## src/rtl/proc_pkg.sv

```systemverilog
// Shared widths, opcode/timestep encodings and IR field positions for the processor control path.
package proc_pkg;

  localparam int unsigned DATA_W = 10;
  localparam int unsigned NREG   = 4;
  localparam int unsigned REG_W  = $clog2(NREG);

  localparam int unsigned OP_LSB = 8;
  localparam int unsigned RX_LSB = 6;
  localparam int unsigned RY_LSB = 4;

  typedef enum logic [1:0] {
    OP_LOAD = 2'b00,
    OP_MOV  = 2'b01,
    OP_ADD  = 2'b10,
    OP_SUB  = 2'b11
  } op_e;

  typedef enum logic [1:0] {
    T0 = 2'd0,
    T1 = 2'd1,
    T2 = 2'd2,
    T3 = 2'd3
  } tstep_e;

  function automatic logic [NREG-1:0] reg_sel(input logic [REG_W-1:0] r);
    logic [NREG-1:0] sel;
    sel    = '0;
    sel[r] = 1'b1;
    return sel;
  endfunction

endpackage

```

## src/rtl/rise_detect.sv

```systemverilog
// Single-cycle rising-edge pulse from a synchronised level input.
module rise_detect (
  input  logic CLK,
  input  logic RST,
  input  logic in_i,
  output logic pulse_o
);

  logic prev_q;

  always_ff @(posedge CLK or posedge RST) begin
    if (RST) begin
      prev_q <= 1'b0;
    end else begin
      prev_q <= in_i;
    end
  end

  assign pulse_o = in_i & ~prev_q;

endmodule

```

## src/rtl/proc_control_unit.sv

```systemverilog
// Timestep sequencer and strobe decoder for the four-register datapath.
// Optional manual stepping of T1..T3 is enabled by defining PROC_STEP_MODE_EN.
module proc_control_unit
  import proc_pkg::*;
(
  input  logic              CLK,
  input  logic              RST,
  input  logic              EXEC,
`ifdef PROC_STEP_MODE_EN
  input  logic              STEP,
`endif
  input  logic [DATA_W-1:0] INSTR,
  output logic [NREG-1:0]   RIN,
  output logic [NREG-1:0]   ROUT,
  output logic              DIN_OUT,
  output logic              AIN,
  output logic              GIN,
  output logic              GOUT,
  output logic              ADDSUB,
  output logic [1:0]        TIME,
  output logic              BUSY,
  output logic              DONE,
  output logic              DONE_HOLD
);

  tstep_e            time_q;
  logic [DATA_W-1:0] ir_q;
  logic              done_hold_q;
  logic              exec_pulse;
  logic              advance;
  op_e               op;
  logic [REG_W-1:0]  rx;
  logic [REG_W-1:0]  ry;
  logic              unused_ir_lsb;

  rise_detect u_exec_rise (
    .CLK     (CLK),
    .RST     (RST),
    .in_i    (EXEC),
    .pulse_o (exec_pulse)
  );

`ifdef PROC_STEP_MODE_EN
  logic step_pulse;

  rise_detect u_step_rise (
    .CLK     (CLK),
    .RST     (RST),
    .in_i    (STEP),
    .pulse_o (step_pulse)
  );

  assign advance = step_pulse;
`else
  assign advance = 1'b1;
`endif

  assign op            = op_e'(ir_q[OP_LSB +: 2]);
  assign rx            = ir_q[RX_LSB +: REG_W];
  assign ry            = ir_q[RY_LSB +: REG_W];
  assign unused_ir_lsb = ^ir_q[RY_LSB-1:0];

  // EXEC edges outside T0 fall through unhandled, so they are dropped rather than queued.
  always_ff @(posedge CLK or posedge RST) begin
    if (RST) begin
      time_q      <= T0;
      ir_q        <= '0;
      done_hold_q <= 1'b0;
    end else begin
      unique case (time_q)
        T0: begin
          if (exec_pulse) begin
            ir_q        <= INSTR;
            time_q      <= T1;
            done_hold_q <= 1'b0;
          end
        end
        T1: begin
          if (advance) begin
            if (op == OP_ADD || op == OP_SUB) begin
              time_q <= T2;
            end else begin
              time_q      <= T0;
              done_hold_q <= 1'b1;
            end
          end
        end
        T2: begin
          if (advance) begin
            time_q <= T3;
          end
        end
        T3: begin
          if (advance) begin
            time_q      <= T0;
            done_hold_q <= 1'b1;
          end
        end
        default: time_q <= T0;
      endcase
    end
  end

  // Strobes come only from registered state, so reset clears them without waiting for a clock.
  always_comb begin
    RIN     = '0;
    ROUT    = '0;
    DIN_OUT = 1'b0;
    AIN     = 1'b0;
    GIN     = 1'b0;
    GOUT    = 1'b0;
    ADDSUB  = 1'b0;
    DONE    = 1'b0;
    unique case (time_q)
      T1: begin
        unique case (op)
          OP_LOAD: begin
            DIN_OUT = 1'b1;
            RIN     = reg_sel(rx);
            DONE    = 1'b1;
          end
          OP_MOV: begin
            ROUT = reg_sel(ry);
            RIN  = reg_sel(rx);
            DONE = 1'b1;
          end
          OP_ADD, OP_SUB: begin
            ROUT = reg_sel(rx);
            AIN  = 1'b1;
          end
          default: ;
        endcase
      end
      T2: begin
        if (op == OP_ADD || op == OP_SUB) begin
          ROUT   = reg_sel(ry);
          GIN    = 1'b1;
          ADDSUB = ir_q[OP_LSB];
        end
      end
      T3: begin
        if (op == OP_ADD || op == OP_SUB) begin
          GOUT = 1'b1;
          RIN  = reg_sel(rx);
          DONE = 1'b1;
        end
      end
      default: ;
    endcase
  end

  assign TIME      = time_q;
  assign BUSY      = (time_q != T0);
  assign DONE_HOLD = done_hold_q;

endmodule

```

## config.mk

```make
export PLATFORM = ihp-sg13g2
export DESIGN_NAME = proc_control_unit
export DESIGN_NICKNAME = d
export VERILOG_FILES = /design/src/rtl/proc_pkg.sv /design/src/rtl/rise_detect.sv /design/src/rtl/proc_control_unit.sv
export SDC_FILE = /design/constraint.sdc
export NUM_CORES = 1
export LEC_CHECK = 0
export BUFFER_PORTS_ARGS = -buffer_cell sg13g2_buf_2
export CORE_AREA = 25 25 88 91
export CTS_CLUSTER_SIZE = 5
export DETAILED_ROUTE_END_ITERATION = 7
export DIE_AREA = 0 0 113 116
export PLACE_DENSITY = 0.49
export SKIP_CTS_REPAIR_TIMING = 1
export SYNTH_ARGS = -nofsm -noshare
export SYNTH_HDL_FRONTEND = slang
export SYNTH_SLANG_ARGS = --single-unit
```

## constraint.sdc

```tcl
create_clock -name CLK -period 0.85 [get_ports CLK]
set_clock_uncertainty 0.05 [all_clocks]
set_input_delay 0.17 -clock CLK [delete_from_list [all_inputs] [get_ports CLK]]
set_output_delay 0.17 -clock CLK [all_outputs]
set_load 0.005 [all_outputs]
```

==> flow_metrics.env, run 1 <==
export IMPL_status="finished, violations left"
export IMPL_violations="setup timing"
export IMPL_p_int_mw=1.567
export IMPL_h_tree_depth=1
export IMPL_wl_um=2362
export IMPL_synth_flop_cell="dfrbpq_1"
export IMPL_avgRoutedWirePerCell_um=20.90
export IMPL_io_pins=31
export IMPL_synth_seq_cells=10
export IMPL_clock_power_share=0.081
export IMPL_cts_buffers=3
export IMPL_cts_tree="done"
export IMPL_hpwl_um=2014
export IMPL_reg2reg_depth=4
export IMPL_first_pass_iters=3
export IMPL_grt_pass1_vias=571
export IMPL_power_per_cell_area_nw_per_um2=1458
export IMPL_drc=0
export IMPL_hold_path_class="in2reg"
export IMPL_max_cap_violations=0
export IMPL_min_period_over_period=1.265
export IMPL_min_delay_start="EXEC"
export IMPL_num_rows=17
export IMPL_startpoint_type="register"
export IMPL_synth_top_area_cell="dfrbpq_1"
export IMPL_postLayoutSetupSlackWorst_ns=-0.2249
export IMPL_clkSinkCount=10
export IMPL_max_slew_margin_rel=0.9174
export IMPL_initial_core_util=0.2466
export IMPL_design_area_sq_um=1482
export IMPL_synth_comb_area_leader="simple AND/OR/NAND/NOR gates"
export IMPL_num_fill_cells=273
export IMPL_maxSlewViolCount=0
export IMPL_fmax_mhz=930.4
export IMPL_die_area_sq_um=13110
export IMPL_min_to="u_exec_rise.prev_q"
export IMPL_end_kind="primary output"
export IMPL_synth_compound_area_frac=0.08804
export IMPL_r2r_start="TIME[0]"
export IMPL_nWellTaps=0
export IMPL_fin_crit_ns=1.075
export IMPL_arrival_ns=0.85
export IMPL_clockBufferDepth=2
export IMPL_io_buffers=26
export IMPL_r2r_slack_ns=-0.06
export IMPL_syn_num_nets=73
export IMPL_synth_cell_type_count=18
export IMPL_layout_common_cells="33 x buf_2, 19 x buf_1, 7 x dfrbpq_1"
export IMPL_synth_area_top_cells="dfrbpq_1 50%, mux2_1 11%, nand2b_1 5.5%, o21ai_1 5.5%, or2_1 5.5%"
export IMPL_die_h_um=116
export IMPL_grt_ovfl_total=0
export IMPL_area_delta_synth_final_pct=49.91
export IMPL_netlist_area_leader_share=0.4954
export IMPL_synth_area_per_cell_sq_um=16.48
export IMPL_criticalPathCategory="reg2out"
export IMPL_clk_pin_slew_ns=0.06
export IMPL_gp_congestion=0.5196
export IMPL_worst_path_max_fanout=5
export IMPL_die_w_um=113
export IMPL_drv_fanout=0
export IMPL_synthMuxAreaShare=0.1101
export IMPL_power_static_leakage_nw=164.5
export IMPL_finalSetupViolCount=22
export IMPL_grt_usage=0.02513
export IMPL_worst_pin_slew_ns=0.2071
export IMPL_worst_r2r_endpoint="ir_q[6]"
export IMPL_diodes=0
export IMPL_synth_xor_area_share=0
export IMPL_p_comb_frac=0.433
export IMPL_fin_nets=127
export IMPL_root_buffer="buf_2"
export IMPL_rsz0062_at_grt="yes"
export IMPL_drt_iter0_markers=21
export IMPL_setup_tns_ns=-2.935
export IMPL_clkLatencyLatePin_ns=0.16
export IMPL_pwr_share_seq=0.486
export IMPL_synth_warnings=1
export IMPL_grt_pass1_wl_um=3549
export IMPL_total_power_mw=2.162
export IMPL_dr_total_vias=555
export IMPL_core_area_sq_um=4010
export IMPL_switching_power_mw=0.5948
export IMPL_ant_nets=0
export IMPL_netlist_area_sq_um=988.8
export IMPL_synth_simple_area_share=0.2642
export IMPL_antenna_found_initial=0
export IMPL_min_path_cells=1
export IMPL_switching_share=0.2751
export IMPL_synthCells=60
export IMPL_via_per_inst=4.912
export IMPL_ys_seq_area_frac=0.4954
export IMPL_placed_area_sq_um=1374
export IMPL_required_ns=0.63
export IMPL_ir_worst_vdd_mv=10.13
export IMPL_grt_max_degree=9
export IMPL_drive_gt1_frac=0.3717
export IMPL_layout_commonest_cell="buf_2"
export IMPL_finalHoldViolations=0
[logic make-up after synthesis]
logic type | count (synthesis)
compound gates | 9
flops | 10
simple gates | 29
mux | 6
buf+inv | 6
[routing by layer]
layer	global-route usage	part of all wire	vias up	routed length, um
Metal1	-	-	315	-
Metal2	0.05485	0.53	238	1247
Metal3	0.04619	0.47	2	1110
Metal4	0	0.0017	0	4
Metal5	0	0	-	0
[worst max-delay path: stages, from the launching register on]
cell and delay, ns:
dfrbpq_2 0.20, nand3b_1 0.18, or3_1 0.17, o21ai_1 0.04, buf_2 0.10
[stage by stage]
stage / utilization / hold slack [ns] / setup WS [ns] / std cells
6_report: 0.3697 / 0.05401 / -0.2249 / 113
5_1_grt: 0.3697 / 0.03215 / -0.3236 / 113
4_1_cts: 0.3511 / 0.04652 / -0.2821 / 109
3_5_place_dp: 0.3425 / 0.2209 / -0.09712 / 105
3_3_place_gp: 0.3425 / 0.2191 / -0.07476 / 105
2_1_floorplan: - / 0.1522 / 0.02065 / 60
[power by group through the flow]
stage               logic, mW  clock network [mW]  registers [mW]
floorplan               0.413                   0            1.05
global placement        0.841                   0            1.06
detailed placement      0.846                   0            1.06
CTS                     0.850               0.182            1.05
global route             1.05               0.204            1.09
finish                  0.935               0.176            1.05
[cell type report]
cell class	count	area, sq um	share of cell area
Timing Repair Buffer	50	450.0	0.3036
Inverter	5	29.03	0.01958
Clock buffer	4	34.47	0.02326
Sequential cell	10	495.3	0.3342
Multi-Input combinational cell	44	473.6	0.3195
[how the worst max path moves through the flow]
stage	start	to	slack, ns	cells after the start
2_1_floorplan	TIME[1]	ir_q[9]	0.02	4
3_3_place_gp	ir_q[9]	ROUT[0]	-0.07	5
3_5_place_dp	ir_q[9]	ROUT[0]	-0.1	5
4_1_cts	ir_q[9]	ROUT[0]	-0.28	5
5_1_grt	ir_q[9]	ROUT[3]	-0.32	5
6_report	TIME[1]	ROUT[0]	-0.22	4
[sequential cells by signal, summed over array words and instances, names as in the netlist]
| signal | cells |
|---|---|
| TIME | 2 |
| DONE_HOLD | 1 |
| ir_q | 6 |
| u_exec_rise.prev_q | 1 |
[cell usage after synthesis, types with 2 or more instances]
cell type,n
nand2_1,2
mux2_1,6
o21ai_1,6
and2_1,5
nor2b_1,2
nor2_1,4
nand2b_1,6
or2_1,6
dfrbpq_1,10
inv_1,5
Power figures use the tool's default switching activity.
==> inputs of run 2 (changes only) <==
--- a/config.mk
+++ b/config.mk
@@ -10,7 +10,7 @@
 export CTS_CLUSTER_SIZE = 5
 export DETAILED_ROUTE_END_ITERATION = 7
 export DIE_AREA = 0 0 113 116
-export PLACE_DENSITY = 0.49
+export PLACE_DENSITY = 0.53
 export SKIP_CTS_REPAIR_TIMING = 1
 export SYNTH_ARGS = -nofsm -noshare
 export SYNTH_HDL_FRONTEND = slang
==> run 2 against run 1 <==
Effect of this change: the run still ends with setup timing unresolved; non-clock buffer count rose by 1; sequential share of layout area down 0.52 points; critical path depth grew 1; global-route usage about the same; design area grew 1.6%; utilization grew 0.59 points.
==> flow_metrics.env, run 2 (synthesized netlist as in run 1, its figures left out) <==
export IMPL_avgRoutedWirePerCell_um=21.02
export IMPL_clkLatencyLatePin_ns=0.16
export IMPL_max_flop_register="ir_q"
export IMPL_worst_path_max_fanout=5
export IMPL_drc=0
export IMPL_switching_share=0.2856
export IMPL_clk_pin_slew_ns=0.06
export IMPL_die_area_sq_um=13110
export IMPL_grt_ovfl_total=0
export IMPL_cts_buffers=3
export IMPL_maxSlewViolCount=0
export IMPL_drv_fanout=0
export IMPL_p_comb_frac=0.445
export IMPL_fmax_mhz=919.8
export IMPL_wl_um=2396
export IMPL_grt_pass1_wl_um=3499
export IMPL_criticalPathCategory="reg2out"
export IMPL_diodes=0
export IMPL_area_delta_synth_final_pct=52.29
export IMPL_nWellTaps=0
export IMPL_placed_area_sq_um=1364
export IMPL_fin_crit_ns=1.087
export IMPL_hpwl_um=2009
export IMPL_worst_pin_slew_ns=0.1957
export IMPL_initial_core_util=0.2466
export IMPL_clkSinkCount=10
export IMPL_dr_total_vias=549
export IMPL_startpoint_type="register"
export IMPL_max_slew_margin_rel=0.9219
export IMPL_wl_metal4_um=15
export IMPL_antenna_found_initial=0
export IMPL_required_ns=0.63
export IMPL_core_area_sq_um=4010
export IMPL_p_int_mw=1.588
export IMPL_max_cap_violations=0
export IMPL_pre_cts_ws_ns=-0.08721
export IMPL_min_period_over_period=1.279
export IMPL_setup_tns_ns=-3.027
export IMPL_violations="setup timing"
export IMPL_switching_power_mw=0.6349
export IMPL_pwr_share_seq=0.475
export IMPL_wl_metal3_um=1040
export IMPL_gp_congestion=0.5181
export IMPL_drt_iter0_markers=27
export IMPL_r2r_slack_ns=-0.06
export IMPL_fin_nets=128
export IMPL_wl_metal2_um=1340
export IMPL_hold_path_class="in2reg"
export IMPL_die_h_um=116
export IMPL_power_static_leakage_nw=163.7
export IMPL_rsz0062_at_grt="yes"
export IMPL_root_buffer="buf_2"
export IMPL_clock_power_share=0.080
export IMPL_first_pass_iters=4
export IMPL_grt_pass1_vias=546
export IMPL_h_tree_depth=1
export IMPL_io_pins=31
export IMPL_io_buffers=26
export IMPL_clockBufferDepth=2
export IMPL_die_w_um=113
export IMPL_layout_commonest_cell="buf_2"
export IMPL_status="finished, violations left"
export IMPL_ant_nets=0
export IMPL_holdWs_ns=0.05043
export IMPL_design_area_sq_um=1506
export IMPL_largest_reg_flops=6
export IMPL_layout_common_cells="35 x buf_2, 18 x buf_1, 7 x dfrbpq_1"
export IMPL_via_per_inst=4.816
export IMPL_drive_gt1_frac=0.4386
export IMPL_grt_usage=0.02481
export IMPL_finalSetupViolCount=22
export IMPL_power_per_cell_area_nw_per_um2=1476
export IMPL_finalHoldViolations=0
export IMPL_ir_worst_vdd_mv=9.549
export IMPL_num_rows=17
export IMPL_postLayoutSetupSlackWorst_ns=-0.2372
export IMPL_total_power_mw=2.223
export IMPL_grt_max_degree=9
export IMPL_cts_tree="done"
export IMPL_end_kind="primary output"
export IMPL_arrival_ns=0.87
## run 2: power groups by stage
stage / Clock (mW) / Combinational (mW) / Sequential, mW
after floorplan: 0 / 0.413 / 1.05
after global placement: 0 / 0.833 / 1.05
after detailed placement: 0 / 0.848 / 1.06
after CTS: 0.182 / 0.852 / 1.05
after global routing: 0.199 / 1.10 / 1.08
final: 0.177 / 0.989 / 1.06
## run 2: final cells by class
cell class,count,area (sq um)
Clock buffer,4,34.47
Sequential cell,10,495.3
Fill cell,270,2504
Inverter,5,30.84
Multi-Input combinational cell,44,493.5
Timing Repair Buffer,51,451.8
## run 2: worst paths after layout
check | startpoint | end | cells past startpoint
worst max-delay path | ir_q[9] | ROUT[3] | 5
min in group asynchronous | RST | u_exec_rise.prev_q | 2
worst min-delay path | EXEC | u_exec_rise.prev_q | 1
worst min register to register | DONE_HOLD | DONE_HOLD | 2
max in group asynchronous | RST | DONE_HOLD | 3
worst max register to register | TIME[0] | ir_q[8] | 4
## run 2: per-layer routing
metal	global-route usage	part of all wire
Metal5	0	0
Metal4	0	0.0063
Metal3	0.04283	0.43
Metal2	0.05767	0.56
## run 2: through the flow
| stage | std cells | util |
|---|---|---|
| 2_1_floorplan | 60 | - |
| 3_3_place_gp | 105 | 0.3403 |
| 3_5_place_dp | 105 | 0.3403 |
| 4_1_cts | 109 | 0.3489 |
| 5_1_grt | 114 | 0.3756 |
| 6_report | 114 | 0.3756 |
## run 2: critical path, cell delays in order, from the launching register on
cell,delay (ns)
dfrbpq_2,0.21
buf_2,0.08
nor2b_1,0.06
a22oi_1,0.13
o21ai_1,0.13
buf_2,0.11
==> inputs of run 3 (changes only) <==
--- a/config.mk
+++ b/config.mk
@@ -7,6 +7,7 @@
 export LEC_CHECK = 0
 export BUFFER_PORTS_ARGS = -buffer_cell sg13g2_buf_2
 export CORE_AREA = 25 25 88 91
+export CTS_BUF_LIST = sg13g2_buf_8
 export CTS_CLUSTER_SIZE = 5
 export DETAILED_ROUTE_END_ITERATION = 7
 export DIE_AREA = 0 0 113 116
==> run 3 against run 2 <==
Effect of this change: the flow still finishes with violations (setup timing); critical endpoint unchanged; clock-buffer cell count fell by 1; total power rose by 9.4%; first-iteration DRC count rose by 15%; register-to-register slack improved by 0.02 ns; sequential power barely moved; die area did not move; setup slack improved by 0.045 ns; global-route usage barely moved; non-clock buffer count did not move.
==> flow_metrics.env, run 3 (synthesized netlist as in run 1, its figures left out) <==
export IMPL_drt_iter0_markers=31
export IMPL_max_slew_margin_rel=0.9221
export IMPL_postLayoutSetupSlackWorst_ns=-0.1919
export IMPL_die_w_um=113
export IMPL_startpoint_type="register"
export IMPL_wl_metal3_um=1023
export IMPL_arrival_ns=0.82
export IMPL_grt_pass1_vias=538
export IMPL_drc=0
export IMPL_violations="setup timing"
export IMPL_path_cells="buf_2 -> nor2b_1 -> a22oi_1 -> o21ai_1 -> buf_2"
export IMPL_hpwl_um=2009
export IMPL_hold_path_class="in2reg"
export IMPL_min_period_over_period=1.226
export IMPL_io_buffers=26
export IMPL_clkLatencyLatePin_ns=0.12
export IMPL_wl_um=2342
export IMPL_h_tree_depth=1
export IMPL_crit_family="compound AO/OA/AOI/OAI gates"
export IMPL_finalSetupViolCount=22
export IMPL_grt_ovfl_total=0
export IMPL_end_kind="primary output"
export IMPL_grt_usage=0.02442
export IMPL_r2r_start="TIME[0]"
export IMPL_max_flop_register="ir_q"
export IMPL_fin_nets=128
export IMPL_holdWs_ns=0.09093
export IMPL_cts_buffers=3
export IMPL_criticalPathCategory="reg2out"
export IMPL_root_buffer="buf_8"
export IMPL_finalHoldViolations=0
export IMPL_grt_max_degree=9
export IMPL_diodes=0
export IMPL_required_ns=0.63
export IMPL_nWellTaps=0
export IMPL_wl_metal2_um=1319
export IMPL_via_per_inst=4.728
export IMPL_cts_tree="done"
export IMPL_gp_congestion=0.5181
export IMPL_status="finished, violations left"
export IMPL_avgRoutedWirePerCell_um=20.54
export IMPL_fin_util=0.3869
export IMPL_placed_area_sq_um=1364
export IMPL_io_pins=31
export IMPL_initial_core_util=0.2466
export IMPL_drv_fanout=0
export IMPL_fin_crit_ns=1.042
export IMPL_wl_metal4_um=0
export IMPL_drive_gt1_frac=0.4561
export IMPL_crit_path_start="ir_q[9]"
export IMPL_first_pass_iters=4
export IMPL_antenna_found_initial=0
export IMPL_layout_commonest_cell="buf_2"
export IMPL_cp_slowest_cell="dfrbpq_2"
export IMPL_area_delta_synth_final_pct=56.88
export IMPL_power_per_cell_area_nw_per_um2=1567
export IMPL_dr_total_vias=539
export IMPL_maxSlewViolCount=0
export IMPL_rsz0062_at_grt="yes"
export IMPL_grt_pass1_wl_um=3456
export IMPL_design_area_sq_um=1551
export IMPL_clk_pin_slew_ns=0.03
export IMPL_max_cap_violations=0
export IMPL_worst_pin_slew_ns=0.1953
export IMPL_power_static_leakage_nw=162.1
export IMPL_fmax_mhz=959.7
export IMPL_r2r_slack_ns=-0.04
export IMPL_worst_path_max_fanout=5
export IMPL_layout_common_cells="34 x buf_2, 15 x buf_1, 7 x dfrbpq_1"
export IMPL_path_common_cell="buf_2"
export IMPL_core_area_sq_um=4010
export IMPL_num_fill_cells=267
export IMPL_ir_worst_vdd_mv=9.590
export IMPL_clkSinkCount=10
export IMPL_critPathMaxStageDelay_ns=0.19
export IMPL_num_rows=17
export IMPL_largest_reg_flops=6
export IMPL_die_h_um=116
export IMPL_min_delay_start="EXEC"
export IMPL_die_area_sq_um=13110
export IMPL_ant_nets=0
export IMPL_clockBufferDepth=2
export IMPL_crit_buf_inv=2
export IMPL_pre_cts_ws_ns=-0.08721
==> run 3: metal layers <==
layer   GRT usage  part of all wire  vias to the layer above
Metal5          0                 0                        -
Metal4          0                 0                        0
Metal3    0.04199              0.44                        0
Metal2    0.05696              0.56                      224
Metal1          -                 -                      315
==> run 3: final timing paths <==
| kind | to | cells past startpoint |
|---|---|---|
| worst max-delay path | ROUT[3] | 5 |
| worst min-delay path | u_exec_rise.prev_q | 1 |
| worst max register to register | ir_q[8] | 4 |
| worst min register to register | DONE_HOLD | 2 |
| max in group asynchronous | ir_q[8] | 3 |
| min in group asynchronous | u_exec_rise.prev_q | 2 |
==> run 3: metrics by stage <==
step	std cells	total power, mW	TNS (ns)
after floorplan	60	1.465	0
after global placement	105	1.886	-0.9418
after detailed placement	105	1.906	-1.067
after CTS	109	2.288	-2.953
after global routing	114	2.589	-3.289
final	114	2.431	-2.206
==> run 3: report_power, final <==
group / internal, mW / switching, mW
Sequential: 0.931 / 0.131
Clock: 0.263 / 0.113
Combinational: 0.587 / 0.406
==> run 3: cell type report <==
type	count	area, sq um	area share
repair buffers	51	455.4	0.2936
clock inverters	1	5.443	0.003509
clock buffers	3	70.76	0.04561
multi-input cells	44	493.5	0.3181
flip-flops and latches	10	495.3	0.3193
inverters	5	30.84	0.01988
